`src/rtl/log2_prenorm_pkg.sv`:
```
// Shared definitions for the log2 prenormalisation stage and the log2 unit that consumes it.
package log2_pkg;

    // Default operand format: Q5.3
    localparam int unsigned LOG2_IW = 5;
    localparam int unsigned LOG2_FW = 3;

    // Signed characteristic width for a w-bit operand.
    function automatic int unsigned char_width(input int unsigned w);
        return $clog2(w) + 1;
    endfunction

    typedef enum logic [1:0] {
        IDLE,
        SHIFT,
        DONE
    } prenorm_state_e;

endpackage

```
`src/rtl/log2_prenorm_if.sv`:
```
// Operand/result handshake bundle for log2_prenorm.
// master: the side supplying operands and accepting results; slave: the prenorm stage.
interface log2_prenorm_if #(
    parameter int unsigned W  = log2_pkg::LOG2_IW + log2_pkg::LOG2_FW,
    parameter int unsigned CW = log2_pkg::char_width(W)
);
    logic                 in_valid;
    logic                 in_ready;
    logic [W-1:0]         in_x;
    logic                 out_valid;
    logic                 out_ready;
    logic signed [CW-1:0] out_char;
    logic [W-1:0]         out_mant;
    logic                 out_zero;

    modport master (
        output in_valid, in_x, out_ready,
        input  in_ready, out_valid, out_char, out_mant, out_zero
    );

    modport slave (
        input  in_valid, in_x, out_ready,
        output in_ready, out_valid, out_char, out_mant, out_zero
    );
endinterface

```
`src/rtl/log2_prenorm_lead_one_det.sv`:
```
// Combinational priority encoder: position of the most significant set bit of x.
// none is set when x is zero; pos is then 0.
module lead_one_det #(
    parameter int unsigned W = 8
) (
    input  logic [W-1:0]         x,
    output logic [$clog2(W)-1:0] pos,
    output logic                 none
);
    localparam int unsigned PW = $clog2(W);

    // Scan upward so the highest set bit wins.
    always_comb begin
        pos  = '0;
        none = 1'b1;
        for (int i = 0; i < W; i++) begin
            if (x[i]) begin
                pos  = PW'(i);
                none = 1'b0;
            end
        end
    end
endmodule

```
`src/rtl/log2_prenorm.sv`:
```
// Log2 prenormalisation stage: finds the leading one of an unsigned Q IW.FW operand and emits
// the signed characteristic floor(log2 x) plus the mantissa normalised to Q1.(W-1).
// Build option LOG2_PRENORM_FAST_EN: normalise in one cycle through lead_one_det instead of
// shifting one bit per cycle. Results are identical; only latency differs.
module log2_prenorm
    import log2_pkg::*;
#(
    parameter int unsigned IW = LOG2_IW,
    parameter int unsigned FW = LOG2_FW
) (
    input logic          clk,
    input logic          rst,
    log2_prenorm_if.slave bus
);
    localparam int unsigned W  = IW + FW;
    localparam int unsigned CW = char_width(W);

    localparam logic signed [CW-1:0] CharTop  = CW'(IW - 1);
    localparam logic signed [CW-1:0] CharFw   = CW'(FW);
    localparam logic signed [CW-1:0] CharZero = -CharFw;
    localparam logic signed [CW-1:0] CharOne  = CW'(1);

    prenorm_state_e       state;
    logic [W-1:0]         mant;
    logic signed [CW-1:0] chr;
    logic                 zero;
    logic                 valid;

`ifdef LOG2_PRENORM_FAST_EN
    localparam int unsigned PW = $clog2(W);

    logic [PW-1:0] lod_pos;
    logic          lod_none;
    logic [PW-1:0] shamt;

    lead_one_det #(
        .W (W)
    ) u_lod (
        .x    (bus.in_x),
        .pos  (lod_pos),
        .none (lod_none)
    );

    // Left shift that brings the leading one to bit W-1.
    always_comb begin
        shamt = PW'(W - 1) - lod_pos;
    end
`endif

    // Control FSM; all outputs come straight from registers.
    always_ff @(posedge clk) begin
        if (rst) begin
            state <= IDLE;
            mant  <= '0;
            chr   <= '0;
            zero  <= 1'b0;
            valid <= 1'b0;
        end else begin
            unique case (state)
                IDLE: begin
                    if (bus.in_valid) begin
`ifdef LOG2_PRENORM_FAST_EN
                        state <= DONE;
                        valid <= 1'b1;
                        if (lod_none) begin
                            zero <= 1'b1;
                            chr  <= CharZero;
                            mant <= '0;
                        end else begin
                            chr  <= $signed({1'b0, lod_pos}) - CharFw;
                            mant <= bus.in_x << shamt;
                        end
`else
                        mant <= bus.in_x;
                        if (bus.in_x == '0) begin
                            zero  <= 1'b1;
                            chr   <= CharZero;
                            state <= DONE;
                            valid <= 1'b1;
                        end else begin
                            chr   <= CharTop;
                            state <= SHIFT;
                        end
`endif
                    end
                end
                SHIFT: begin
                    if (mant[W-1]) begin
                        state <= DONE;
                        valid <= 1'b1;
                    end else begin
                        mant <= mant << 1;
                        chr  <= chr - CharOne;
                    end
                end
                DONE: begin
                    if (bus.out_ready) begin
                        state <= IDLE;
                        valid <= 1'b0;
                        zero  <= 1'b0;
                    end
                end
                default: state <= IDLE;
            endcase
        end
    end

    assign bus.in_ready  = (state == IDLE);
    assign bus.out_valid = valid;
    assign bus.out_char  = chr;
    assign bus.out_mant  = mant;
    assign bus.out_zero  = zero;
endmodule

```
`src/flat_wrapper.sv`:
```
// flat-port wrapper written by rule: the top's interface ports become plain ports
module log2_prenorm_flat import log2_pkg::*;
#(
    parameter int unsigned IW = LOG2_IW,
    parameter int unsigned FW = LOG2_FW
)
  (clk, rst, bus_in_valid, bus_in_x, bus_out_ready, bus_in_ready, bus_out_valid, bus_out_char, bus_out_mant, bus_out_zero);
  log2_prenorm_if #(.W(8), .CW(4)) bus_i ();
  input logic clk;
  input logic rst;
  input wire logic [$bits(bus_i.in_valid)-1:0] bus_in_valid;
  input wire logic [$bits(bus_i.in_x)-1:0] bus_in_x;
  input wire logic [$bits(bus_i.out_ready)-1:0] bus_out_ready;
  output wire logic [$bits(bus_i.in_ready)-1:0] bus_in_ready;
  output wire logic [$bits(bus_i.out_valid)-1:0] bus_out_valid;
  output wire logic [$bits(bus_i.out_char)-1:0] bus_out_char;
  output wire logic [$bits(bus_i.out_mant)-1:0] bus_out_mant;
  output wire logic [$bits(bus_i.out_zero)-1:0] bus_out_zero;
  assign bus_i.in_valid = bus_in_valid;
  assign bus_i.in_x = bus_in_x;
  assign bus_i.out_ready = bus_out_ready;
  assign bus_in_ready = bus_i.in_ready;
  assign bus_out_valid = bus_i.out_valid;
  assign bus_out_char = bus_i.out_char;
  assign bus_out_mant = bus_i.out_mant;
  assign bus_out_zero = bus_i.out_zero;
  log2_prenorm #(.IW(IW), .FW(FW)) u_core (.clk(clk), .rst(rst), .bus(bus_i));
endmodule
```
`config.mk`:
```
export PLATFORM = ihp-sg13g2
export DESIGN_NAME = log2_prenorm_flat
export DESIGN_NICKNAME = d
export VERILOG_FILES = /design/src/rtl/log2_prenorm_pkg.sv /design/src/rtl/log2_prenorm_if.sv /design/src/rtl/log2_prenorm_lead_one_det.sv /design/src/rtl/log2_prenorm.sv /design/src/flat_wrapper.sv
export SDC_FILE = /design/constraint.sdc
export NUM_CORES = 1
export LEC_CHECK = 0
export BUFFER_PORTS_ARGS = -buffer_cell sg13g2_buf_4
export CELL_PAD_IN_SITES_DETAIL_PLACEMENT = 1
export CELL_PAD_IN_SITES_GLOBAL_PLACEMENT = 1
export CORE_MARGIN = 22
export CORE_UTILIZATION = 41
export DETAILED_ROUTE_END_ITERATION = 8
export HOLD_SLACK_MARGIN = 0.12
export PLACE_DENSITY = 0.86
export SYNTH_ARGS = -nofsm -noshare
export SYNTH_HDL_FRONTEND = slang
export SYNTH_SLANG_ARGS = --single-unit
```
`constraint.sdc`:
```
create_clock -name clk -period 1.2 [get_ports clk]
set_clock_uncertainty 0.1 [all_clocks]
set_input_delay 0.12 -clock clk [delete_from_list [all_inputs] [get_ports clk]]
set_output_delay 0.12 -clock clk [all_outputs]
set_load 0.02 [all_outputs]
```
After elaboration in Yosys (flattened, before gate mapping)
Index checks and enable logic that the tools add are counted.
Storage, ports and cells
  flip-flop bits (word level): 16
  bits in latches: 0
  bits in writable memories: 0
  bits in read-only memories: 0
  input port bits: 12
  output and inout bits: 15
  logic and storage cells: 42
  memories: 0
Cells by class
  $add $sub $neg: 1
  multiply operators: 0
  divide/modulo/power cells: 0
  magnitude comparators: 0
  equality and inequality tests: 7
  shift-type cells: 0
  multiplexer cells: 18
  bitwise gates (word level): 0
  reduce and logical (&&, ||, !) cells: 10
Operators with widths (count)
  8-bit 2-to-1 mux: 2
  8-bit one-hot mux with 2 select lines: 1
  4-bit 2-to-1 mux: 3
  8-bit logical NOT: 1
  2-bit 2-to-1 mux: 4
  4-bit one-hot mux with 2 select lines: 1
  2-bit inequality test (second input constant): 3
  2-bit one-hot mux with 3 select lines: 1
  3-bit AND reduction: 2
  5-bit AND reduction: 1
  1-bit 2-to-1 mux: 4
  2-bit by 1-bit inequality test with 1-bit output (second input constant): 2
  4-bit AND reduction: 1
  2-bit nonzero test: 2
  4-bit by 2-bit subtractor with 4-bit output (second input constant): 1
  1-bit one-hot mux with 3 select lines: 1
  3-bit nonzero test: 1
  2-bit by 1-bit equality test with 1-bit output (second input constant): 1
  2-bit equality test (second input constant): 1
  2-bit logical NOT: 1
  1-bit one-hot mux with 2 select lines: 1
  2-bit AND reduction: 1

Longest topological paths before layout
Gate-level depths: netlist (run 1).
  word-level depth: 4
  gate-level depth with buffers: 6

Worst setup path after synthesis (run 1)
No wires, ideal clock.
  kind: reg2reg
  from: reg u_core.state[1]
  to: reg u_core.chr[3] (netlist: u_core.bus.out_char[3])
  setup time: 126 ps
  data arrival time: 764 ps
  path slack: 210 ps
  cell stages (with the launch flop): 7
  path buffers: 2
  cell sequence: dfrbpq_1 buf_16 nor2_2 and2_2 buf_8 a22oi_1 a21oi_1
Between the ends
  word-level cells in the longest chain between the ends: 3
  elaborated cells on any way between the ends: 7
  classes of those cells: eq/ne (3); mux (1); reduce/logical (3)
Ends and longest elaborated chain
  start: declaration: line log2_prenorm.sv:23  | prenorm_state_e state;
  start signal: assignment: line log2_prenorm.sv:53  | state <= IDLE;
  start signal: assignment: line log2_prenorm.sv:78  | state <= DONE;
  start signal: assignment: line log2_prenorm.sv:82  | state <= SHIFT;
  2-bit logical NOT (*)
  named net bus_in_ready: line flat_wrapper.sv:14  | output wire logic [$bits(bus_i.in_ready)-1:0] bus_in_ready;
  2-bit inequality test (no source line) or 2-bit nonzero test (tied branches)
  3-bit AND reduction (no source line)
  end signal: assignment: line log2_prenorm.sv:77  | chr <= CharZero;
  end signal: assignment: line log2_prenorm.sv:81  | chr <= CharTop;
  end signal: assignment: line log2_prenorm.sv:93  | chr <= chr - CharOne;
  end: declaration: line log2_prenorm.sv:25  | logic signed [CW-1:0] chr;
Mark *: on every way through the listed nets, which the timed path passes. The rest lies on a longest branch.
A chain may end at the register's enable or synchronous reset.

Worst setup path in the final report (run 1)
  from: in bus_in_x[3]
  to: reg u_core.state[1]
Between the ends
  word-level cells in the longest chain between the ends: 4
Ends and longest elaborated chain
  start: declaration: line flat_wrapper.sv:12  | input wire logic [$bits(bus_i.in_x)-1:0] bus_in_x;
  8-bit logical NOT: line log2_prenorm.sv:75  | if (bus.in_x == '0) begin
  2-bit 2-to-1 mux: line log2_prenorm.sv:75
  2-bit 2-to-1 mux: line log2_prenorm.sv:61  | if (bus.in_valid) begin
  2-bit one-hot mux with 3 select lines: line log2_prenorm.sv:59  | unique case (state)
  end signal: assignment: line log2_prenorm.sv:78
  end signal: assignment: line log2_prenorm.sv:82
  end signal: assignment: line log2_prenorm.sv:89  | state <= DONE;
Every way passes these cells. The select of a mux whose other input is x is not followed.

==> reports/results.ini, run 1 <==
[status]
status = finished clean

[sta]
drv_fanout = 0
finalMaxSlewViolations = 0
timing.final.crit_period_ns = 1.165
hold_viol = 0
setup_viol = 0
setup_ws_ns = 0.03521
min_period_over_period_pct = 97.07
relSlewSlack_pct = 93.58
worst_slew_pin_slew_ns = 0.1611
fmaxAchievable_ghz = 0.8585

[clock_tree]
cts.sinks = 16
cts_made_buffers = 5
path_clk_slew_ns = 0.05
cts_max_level = 2
cts_tree = built
clock-root-buffer = buf_2
cts.path.max_buffers = 2
clock_latency_ns = 0.19

[final_layout]
drive_above_1_share_pct = 27.21
layout.nets = 161
diodes = 0
fill_cells = 251
area_growth_syn_to_layout_pct = 37.97
stdcell_area_um2 = 2215

[floorplan]
start_util_pct = 42.55
die_x_um = 106.6
ioPinCount = 27
num_rows = 16
die_area_um2 = 11360
dieHeight_um = 106.6
nWellTaps = 0
core-area_um2 = 3774

[min_path]
hp-class = input port to register
hp-start = bus_in_valid
holdPathStages = 4
hold_path_end = u_core.bus.out_char[2]

[placement]
numPortBuffers = 26
dp_hpwl_um = 2866
gp_congestion = 0.5154
place_area_um2 = 2023
pre_cts_slack_ns = 0.1295

[critical_path]
max_stage_delay_ns = 0.38
r2r_setup_slack_ns = 0.09
start_kind = input port
worst_r2r_endpoint = u_core.bus.out_mant[5]
path_cells = dlygate4sd3_1 -> buf_4 -> nor4_2 -> and2_2 -> o21ai_1 -> a21oi_1
end_kind = register
path_class = input port to register
rr_startpoint = u_core.state[1]
arrival_ns = 1.12
crit_path_top_delay_cell = dlygate4sd3_1
reg2regPathDepth = 5
startpoint = bus_in_x[3]
cp_max_fo = 4
crit_required_ns = 1.16

[routing]
routedWlPerCell_um = 25.99
drt_iter0_drc = 72
antenna_left = 0
drt-total-wl_um = 3820
drc_errors = 0
viasPerCell = 5.844
vias = 859
drtPass1Iterations = 4

[power]
power.leakage_nw = 97.89
power-per-cell-area_nw_per_um2 = 586.6
ir_drop_mv = 4.422

[run]
cap_violations = 0

[synth]
synth_cell_type_count = 27
synthCells = 92
synth-seq-cells = 16
ys_seq_area_share_pct = 48.82
synth_area_per_cell_um2 = 17.45
yosys_warnings = 1
netlist_area_um2 = 1606

[global_routing]
grt_start_max_net_pins = 9
grt_first_pass_wirelength_um = 5932
antenna_found_initial = 0
grt_usage_pct = 5.046
gr-total-overflow = 0
gr-usage-metal3_pct = 7.145
grt-busiest-layer = Metal2
grt_util_metal2_pct = 14.00
grt_pass1_vias = 909
gr-usage-metal4_pct = 0

power breakdown:
part	switching, W	internal (W)
logic	0.000144	0.000140
registers	0.0000325	0.000782
clock network	0.000119	0.0000824
placed cells by master, fill, tap and decap left out, drive strengths merged:
cell / n
inv: 5
nand3b: 2
nor4: 4
nand2: 9
or3: 1
nor3: 3
o21ai: 4
a21oi: 13
buf: 36
nor2b: 2
and2: 2
tiehi: 16
dfrbpq: 16
nand2b: 4
nor2: 6
dlygate4sd3: 9
a221oi: 2
mux2: 2
xnor2: 2
a22oi: 9
stage by stage:
stage	TNS [ns]	hold slack [ns]	total power [W]	std cells	utilization, %
final	0	0.1385	0.001299	147	58.70
after global routing	-0.001598	0.1315	0.001358	147	58.70
after CTS	0	0.1214	0.001306	148	58.70
after detailed placement	0	0.1853	0.001088	134	53.61
after global placement	0	0.1797	0.001082	134	53.61
after floorplan	0	0.07272	0.0009927	107	-
cell families after synthesis:
kind of cell	after synthesis	share of synthesized area, %
xor gates and xnor gates	2	1.808
DFF	16	48.82
buffers and inverters	10	8.815
muxes	2	2.373
other	1	0.4521
and+or+nand+nor	33	20.23
AOI/OAI and AO/OA	28	17.50
per-layer routing:
layer   wire length, um  part of all wire [%]  vias up
Metal1                -                     -      435
Metal2             2194                    57      402
Metal3             1535                    40       20
Metal4               79                   2.1        2
Metal5               11                  0.29        -
worst max-delay path by stage:
stage	endpoint	slack [ns]
floorplan	u_core.bus.out_char[3]	0.21
global placement	u_core.bus.out_mant[3]	0.18
detailed placement	u_core.bus.out_mant[2]	0.13
CTS	u_core.state[1]	0.002
global route	u_core.state[1]	-0.002
finish	u_core.state[1]	0.04
flip-flops by register name (all words and copies together), names as in the netlist:
name and flops:
u_core.bus.out_char 4, u_core.bus.out_mant 8, u_core.bus.out_valid 1, u_core.bus.out_zero 1, u_core.state 2
cells in the mapped netlist:
| cell | count | area share [%] |
|---|---|---|
| or3_1 | 1 | 0.79 |
| a21oi_1 | 13 | 7.3 |
| nor2b_1 | 2 | 1.1 |
| xnor2_1 | 2 | 1.8 |
| nor3_1 | 2 | 1.1 |
| nor2_2 | 2 | 1.4 |
| a221oi_1 | 2 | 1.8 |
| nand2_1 | 9 | 4.1 |
| buf_8 | 2 | 2.9 |
| nand2b_2 | 1 | 0.90 |
| nand2b_1 | 3 | 1.7 |
| a22oi_1 | 9 | 6.1 |
| nor4_2 | 1 | 1.4 |
| nor4_1 | 3 | 2.0 |
| inv_1 | 5 | 1.7 |
| buf_16 | 1 | 2.8 |
| nor2_1 | 4 | 1.8 |
| and2_2 | 2 | 1.4 |
| nor3_2 | 1 | 1.0 |
| buf_1 | 1 | 0.45 |
| mux2_2 | 1 | 1.2 |
| o21ai_1 | 4 | 2.3 |
| nand3b_1 | 2 | 1.6 |
| buf_4 | 1 | 0.90 |
| mux2_1 | 1 | 1.1 |
| tiehi | 1 | 0.45 |
| dfrbpq_1 | 16 | 49 |
worst max-delay path: cells and delay by family:
family                 cells  cell delay [ns]
buffers and inverters      2             0.47
and+or+nand+nor            2             0.32
AOI/OAI and AO/OA          2             0.21
area by class of cell:
class                           instances  area (um^2)  share of cell area, %
Multi-Input combinational cell         65        694.9                  31.37
Clock buffer                            5        45.36                  2.048
Timing Repair Buffer                   40        547.9                  24.73
Tie cell                               16        116.1                  5.242
Sequential cell                        16        783.8                  35.38
Inverter                                5        27.22                  1.229
repair_timing:
item | CTS | global route
hold buffers | 9 | 0
gates resized for setup | 0 | 2
endpoints found under the setup margin | 0 | 5
setup buffers | 0 | 1
hold endpoints to repair | 15 | 0
Power figures use the tool's default switching activity.
==> inputs of run 2 (changes only) <==
--- a/config.mk
+++ b/config.mk
@@ -9,10 +9,10 @@
 export CELL_PAD_IN_SITES_DETAIL_PLACEMENT = 1
 export CELL_PAD_IN_SITES_GLOBAL_PLACEMENT = 1
 export CORE_MARGIN = 22
-export CORE_UTILIZATION = 41
+export CORE_UTILIZATION = 40
 export DETAILED_ROUTE_END_ITERATION = 8
 export HOLD_SLACK_MARGIN = 0.12
-export PLACE_DENSITY = 0.86
+export PLACE_DENSITY = 0.75
 export SYNTH_ARGS = -nofsm -noshare
 export SYNTH_HDL_FRONTEND = slang
 export SYNTH_SLANG_ARGS = --single-unit
==> run 2 against run 1 <==
Effect of this change:
- sequential share of layout area is 0.24 points lower
- critical path type unchanged
- power rose by 0.57%
- global-route usage shrank 0.14 points
- register-to-register slack better by 0.08 ns
- sequential cell count did not move
- combinational power barely moved
- core utilization up 0.22 points
- non-clock buffer count grew 1
- final area is 1.1% higher
- wire length fell by 1.2%
- highest routed layer is now Metal4
==> reports/results.ini, run 2 (synthesis results as in run 1) <==
[routing]
route.layer.metal2.wl_um = 2291  ; was 2194 um
routedWlPerCell_um = 25.51  ; was 25.99 um
drc_errors = 0  ; unchanged
vias = 816  ; was 859
antenna_left = 0  ; unchanged
drtPass1Iterations = 4  ; unchanged
metal4_length_um = 19  ; was 79 um
drt_iter0_drc = 30  ; was 72
viasPerCell = 5.514  ; was 5.844
drt-total-wl_um = 3776  ; was 3820 um
metal3WireLength_um = 1465  ; was 1535 um

[sta]
timing.final.crit_period_ns = 1.138  ; was 1.165 ns
fmaxAchievable_ghz = 0.8788  ; was 0.8585 GHz
min_period_over_period_pct = 94.83  ; was 97.07%
rsz0062_at_grt = no
fin_setup_tns_ns = 0  ; unchanged
drv_fanout = 0  ; unchanged
setup_viol = 0  ; unchanged
finalMaxSlewViolations = 0  ; unchanged
worst_slew_pin_slew_ns = 0.1793  ; was 0.1611 ns
hold_viol = 0  ; unchanged
relSlewSlack_pct = 92.85  ; was 93.58%
setup_ws_ns = 0.06204  ; was 0.03521 ns

[placement]
gp_congestion = 0.4876  ; was 0.5154
pre_cts_slack_ns = 0.1177  ; was 0.1295 ns
dp_hpwl_um = 2813  ; was 2866 um
numPortBuffers = 26  ; unchanged

[power]
net-switching-power_w = 0.0002967  ; was 0.0002950 W
sw_frac_of_total_pct = 22.70  ; about the same
intPower_w = 0.001010  ; was 0.001004 W
ir_drop_mv = 4.494  ; was 4.422 mV
power.leakage_nw = 98.59  ; was 97.89 nW
pwr-share-comb_pct = 21.7  ; was 21.8%
clockPowerShare_pct = 15.5  ; about the same
power-per-cell-area_nw_per_um2 = 583.3  ; was 586.6 nW/um^2
p_seq_share_pct = 62.8  ; was 62.7%

[floorplan]
die_x_um = 107.4  ; was 106.6 um
ioPinCount = 27  ; unchanged
num_rows = 16  ; unchanged
core-area_um2 = 3803  ; was 3774 um^2
nWellTaps = 0  ; unchanged
die_area_um2 = 11530  ; was 11,360 um^2
dieHeight_um = 107.4  ; was 106.6 um
start_util_pct = 42.22  ; was 42.55%

[critical_path]
cp_max_fo = 4  ; unchanged
path_class = input port to register  ; unchanged
end_kind = register  ; unchanged
cp_top_family = buffers and inverters  ; unchanged
path_cells = dlygate4sd3_1 -> buf_4 -> nor4_2 -> and2_2 -> a221oi_1 -> nor2_1  ; was dlygate4sd3_1 -> buf_4 -> nor4_2 -> and2_2 -> o21ai_1 -> a21oi_1
crit_path_top_delay_cell = dlygate4sd3_1  ; unchanged
crit_required_ns = 1.17  ; was 1.16 ns
start_kind = input port  ; unchanged
arrival_ns = 1.11  ; was 1.12 ns
max_stage_delay_ns = 0.38  ; about the same
critical_path_buf_inv_count = 2  ; unchanged

[clock_tree]
cts_made_buffers = 5  ; unchanged
clock_latency_ns = 0.20  ; was 0.19 ns
cts.sinks = 16  ; unchanged
cts.path.max_buffers = 2  ; unchanged
cts_max_level = 2  ; unchanged
clock-root-buffer = buf_2  ; unchanged
path_clk_slew_ns = 0.05  ; about the same
cts_tree = built  ; unchanged

[final_layout]
area_growth_syn_to_layout_pct = 39.55  ; was 37.97%
mostFrequentLayoutCells = buf_4 (26), tiehi (16), dfrbpq_1 (14), a21oi_1 (13)  ; was buf_4 (24), dfrbpq_1 (16), tiehi (16), a21oi_1 (13)
fill_cells = 256  ; was 251
multiInputGateArea_um2 = 694.9  ; unchanged
largest_reg_flops = 8  ; unchanged
diodes = 0  ; unchanged
drive_above_1_share_pct = 29.73  ; was 27.21%
seq_area_um2 = 787.5  ; was 783.8 um^2
layout_commonest_cell = buf_4  ; unchanged
layout.nets = 162  ; was 161

[global_routing]
grt_util_metal2_pct = 13.61  ; was 14.00%
grt_first_pass_wirelength_um = 5868  ; was 5932 um
gr-usage-metal3_pct = 6.922  ; was 7.145%
antenna_found_initial = 0  ; unchanged
gr-total-overflow = 0  ; unchanged
grt_usage_pct = 4.905  ; was 5.046%
gr-usage-metal4_pct = 0  ; unchanged
grt_pass1_vias = 886  ; was 909
grt-busiest-layer = Metal2  ; unchanged
grt_start_max_net_pins = 9  ; unchanged

[run]
cap_violations = 0  ; unchanged

[status]
status = finished clean  ; unchanged

[min_path]
hp-class = input port to register  ; unchanged

-- run 2: cell types whose count changed in the layout (fill, tap and decap cells not counted), sizes merged --
cell  delta
buf      +1
-- run 2: stage by stage --
stage                     instance area (um^2)  util, %  total power (W)  hold slack [ns]  cells
after floorplan                           1715        -        0.0009927          0.07272    107
after global placement                    2021    53.15         0.001083           0.1811    134
after detailed placement                  2021    53.15         0.001088           0.1838    134
after CTS                                 2214    58.21         0.001305           0.1281    148
after global routing                      2241    58.92         0.001363           0.1280    148
final                                     2241    58.92         0.001307           0.1225    148
-- run 2: power groups by stage --
| stage | Combinational (W) | Sequential, W | Clock (W) |
|---|---|---|---|
| after global routing | 0.000310 | 0.000824 | 0.000229 |
| after global placement | 0.000256 | 0.000827 | 0 |
| after CTS | 0.000280 | 0.000818 | 0.000207 |
| after floorplan | 0.000149 | 0.000843 | 0 |
| after detailed placement | 0.000260 | 0.000828 | 0 |
| final | 0.000284 | 0.000821 | 0.000203 |
-- run 2: worst paths after layout --
path                             from                     end  slack, ns  cells after the start
setup / recovery          bus_in_x[6]  u_core.bus.out_char[0]       0.06                      6
hold / removal           bus_in_valid  u_core.bus.out_char[1]       0.12                      3
setup reg to reg      u_core.state[0]  u_core.bus.out_mant[0]       0.17                      5
hold reg to reg   u_core.bus.out_zero     u_core.bus.out_zero       0.20                      2
-- run 2: layer usage --
| metal | vias to the layer above | share of wire [%] |
|---|---|---|
| Metal1 | 435 | - |
| Metal2 | 375 | 61 |
| Metal3 | 6 | 39 |
| Metal4 | 0 | 0.50 |
| Metal5 | - | 0 |
-- run 2: area by class of cell --
cell class                      instances  share of cell area [%]
Inverter                                5                   1.215
Tie cell                               16                   5.182
Timing Repair Buffer                   41                   25.43
Multi-Input combinational cell         65                   31.01
Clock buffer                            5                   2.024
Sequential cell                        16                   35.14
-- run 2: worst register-to-register path, delay by kind of cell (launching register included) --
family	cells	stage delay, ns
compound gates	2	0.26
flops	1	0.24
buf+inv	1	0.16
simple gates	2	0.14
-- run 2: what timing repair did --
action	4_1_cts	5_1_grt
setup endpoints to repair	0	6
hold buffers	9	0
gates resized for setup	0	5
setup buffers	0	0
endpoints found under the hold margin	12	0
==> inputs of run 3 (changes only) <==
--- a/config.mk
+++ b/config.mk
@@ -12,7 +12,8 @@
 export CORE_UTILIZATION = 40
 export DETAILED_ROUTE_END_ITERATION = 8
 export HOLD_SLACK_MARGIN = 0.12
-export PLACE_DENSITY = 0.75
+export PLACE_DENSITY = 0.77
 export SYNTH_ARGS = -nofsm -noshare
 export SYNTH_HDL_FRONTEND = slang
+export SYNTH_HIERARCHICAL = 1
 export SYNTH_SLANG_ARGS = --single-unit
==> run 3 against run 2 <==
Effect of this change:
- sequential share of layout area shrank 0.077 points
- cell count is 5.4% higher
- clock-buffer cell count stayed put
- final area decreased by 0.24%
- register-to-register slack worse by 0.04 ns
- largest cell class unchanged
- hold slack improved by 0.031 ns
- setup slack got worse by 0.011 ns
- synthesized cell count grew 4.3%
- wire length grew 1.7%
- sequential power shrank 2.9%
- combinational power is 9.2% lower
- highest routed layer unchanged
==> reports/results.ini, run 3 <==
[routing]
drt_iter0_drc = 37  ; was 30
drt-total-wl_um = 3840  ; was 3776 um
routedWlPerCell_um = 24.62  ; was 25.51 um
vias = 885  ; was 816
drtPass1Iterations = 4  ; unchanged
viasPerCell = 5.673  ; was 5.514
drc_errors = 0  ; unchanged
antenna_left = 0  ; unchanged

[final_layout]
seq_area_um2 = 783.8  ; was 787.5 um^2
multiInputGateArea_um2 = 669.5  ; was 694.9 um^2
layout.cells.non_filler = 156  ; was 148
layout.core_utilization_pct = 59.69  ; was 58.92%
mostFrequentLayoutCells = buf_4 (27), a21oi_1 (16), dfrbpq_1 (16), tiehi (16)  ; was buf_4 (26), tiehi (16), dfrbpq_1 (14), a21oi_1 (13)
area_growth_syn_to_layout_pct = 43.93  ; was 39.55%
layout.nets = 170  ; was 162
diodes = 0  ; unchanged
largest_reg_flops = 8  ; unchanged
drive_above_1_share_pct = 23.72  ; was 29.73%
fill_cells = 267  ; was 256
layout_commonest_cell = buf_4  ; unchanged

[sta]
drv_fanout = 0  ; unchanged
fin_setup_tns_ns = 0  ; unchanged
setup_ws_ns = 0.05122  ; was 0.06204 ns
min_period_over_period_pct = 95.73  ; was 94.83%
relSlewSlack_pct = 93.10  ; was 92.85%
hold_viol = 0  ; unchanged
timing.final.crit_period_ns = 1.149  ; was 1.138 ns
worst_slew_pin_slew_ns = 0.1729  ; was 0.1793 ns
whs_ns = 0.1539  ; was 0.1225 ns
fmaxAchievable_ghz = 0.8705  ; was 0.8788 GHz
setup_viol = 0  ; unchanged
finalMaxSlewViolations = 0  ; unchanged
rsz0062_at_grt = no  ; unchanged

[critical_path]
path_cells = dlygate4sd3_1 -> buf_4 -> nor4_1 -> and2_1 -> nand2b_1 -> a221oi_1  ; was dlygate4sd3_1 -> buf_4 -> nor4_2 -> and2_2 -> a221oi_1 -> nor2_1
cp_max_fo = 3  ; was 4
start_kind = input port  ; unchanged
cp_top_family = buffers and inverters  ; unchanged
crit_path_top_delay_cell = dlygate4sd3_1  ; unchanged
path_class = input port to register  ; unchanged
end_kind = register  ; unchanged
crit_required_ns = 1.14  ; was 1.17 ns
max_stage_delay_ns = 0.36  ; was 0.38 ns
arrival_ns = 1.09  ; was 1.11 ns
critical_path_buf_inv_count = 2  ; unchanged

[power]
ir_drop_mv = 3.119  ; was 4.494 mV
power-per-cell-area_nw_per_um2 = 560.9  ; was 583.3 nW/um^2
power.leakage_nw = 91.32  ; was 98.59 nW

[clock_tree]
path_clk_slew_ns = 0.05  ; about the same
cts.sinks = 16  ; unchanged
clock-root-buffer = buf_2  ; unchanged
clock_latency_ns = 0.19  ; was 0.20 ns
cts.path.max_buffers = 2  ; unchanged
cts_tree = built  ; unchanged
cts_max_level = 2  ; unchanged
cts_made_buffers = 5  ; unchanged

[placement]
numPortBuffers = 26  ; unchanged
gp_congestion = 0.5345  ; was 0.4876
numPlacedInstances = 139  ; was 134
dp_hpwl_um = 2981  ; was 2813 um
pre_cts_slack_ns = 0.08081  ; was 0.1177 ns

[synth]
netlist_area_um2 = 1553  ; was 1606 um^2
synth_top_cell_by_area = dfrbpq_1  ; unchanged
synthSimpleGateAreaFrac_pct = 24.30  ; was 20.23%
synth_commonest_cells = a21oi_1 (16), dfrbpq_1 (16), nor2_1 (10)  ; was dfrbpq_1 (16), a21oi_1 (13), a22oi_1 (9), nand2_1 (9), inv_1 (5)
muxShareOfSynthArea_pct = 0  ; was 2.373%
yosys_warnings = 4  ; was 1
synth_compound_gate_area_share_pct = 17.86  ; was 17.50%
synth_comb_area_leader = simple AND/OR/NAND/NOR gates  ; unchanged
synthCells = 96  ; was 92
synth_area_per_cell_um2 = 16.18  ; was 17.45 um^2
synth_area_leaders = dfrbpq_1 (50%), a21oi_1 (9.3%), a22oi_1 (4.9%)  ; was dfrbpq_1 (49%), a21oi_1 (7.3%), a22oi_1 (6.1%)
synth_xor_area_share_pct = 0  ; was 1.808%
ys.flop_type = dfrbpq_1  ; unchanged
synth_cell_type_count = 23  ; was 27
synth-seq-cells = 16  ; unchanged
synth_top_area_share_pct = 50.48  ; was 48.82%
ys_seq_area_share_pct = 50.48  ; was 48.82%

[global_routing]
grt_start_max_net_pins = 9  ; unchanged
antenna_found_initial = 0  ; unchanged
grt_first_pass_wirelength_um = 6148  ; was 5868 um
gr-total-overflow = 0  ; unchanged
grt_usage_pct = 5.145  ; was 4.905%
grt_pass1_vias = 951  ; was 886

[floorplan]
die_area_um2 = 11300  ; was 11,530 um^2
dieHeight_um = 106.3  ; was 107.4 um
ioPinCount = 27  ; unchanged
nWellTaps = 0  ; unchanged
start_util_pct = 41.47  ; was 42.22%
num_rows = 16  ; unchanged
die_x_um = 106.3  ; was 107.4 um
core-area_um2 = 3745  ; was 3803 um^2

[min_path]
hp-class = input port to register  ; unchanged

[status]
status = finished clean  ; unchanged

[run]
cap_violations = 0  ; unchanged

-- run 3: through the flow --
| stage | area, um^2 | power [W] |
|---|---|---|
| 5_1_grt | 2235 | 0.001307 |
| 4_1_cts | 2192 | 0.001249 |
| 2_1_floorplan | 1662 | 0.0009440 |
| 6_report | 2235 | 0.001254 |
| 3_3_place_gp | 1999 | 0.001029 |
| 3_5_place_dp | 1999 | 0.001035 |
-- run 3: final timing paths --
path / start / end / slack, ns / cells after the start
setup / recovery: bus_in_x[4] / u_core/bus.out_char[0] / 0.05 / 6
hold / removal: bus_in_x[7] / u_core/bus.out_mant[7] / 0.15 / 5
setup reg to reg: u_core/state[0] / u_core/bus.out_mant[6] / 0.13 / 6
hold reg to reg: u_core/bus.out_zero / u_core/bus.out_zero / 0.20 / 2
-- run 3: worst min-delay path, delay by kind of cell --
family                 cells  cell delay [ns]
AO/OA/AOI/OAI              1             0.07
AND/OR/NAND/NOR            3             0.16
buffers and inverters      1             0.06
-- run 3: logic make-up after synthesis --
logic type / Yosys count
compound gates: 28
other cells: 1
simple gates: 43
buf+inv: 8
flops: 16
-- run 3: per-layer routing --
metal	routed length, um	GRT usage (%)	part of all wire (%)
Metal5	0	0	0
Metal4	123	0.1332	3.2
Metal3	1673	7.999	44
Metal2	2043	13.14	53
-- run 3: layout make-up --
class / count / share of cell area, %
sequential: 16 / 35.06
multi-input combinational: 71 / 29.95
clock buffer: 5 / 2.029
inverter: 4 / 0.9740
tie: 16 / 5.195
timing repair buffer: 44 / 26.79
-- run 3: timing repair --
action                                  in CTS  in global routing
setup buffers                                0                  3
hold buffers                                 9                  0
gates resized for setup                      0                  4
endpoints found under the setup margin       0                  9
endpoints found under the hold margin       10                  0
-- run 3: power by group --
group / switching (W) / internal, W
combinational: 0.000131 / 0.000127
sequential: 0.0000248 / 0.000772
clock: 0.000116 / 0.0000824
total: 0.000272 / 0.000981
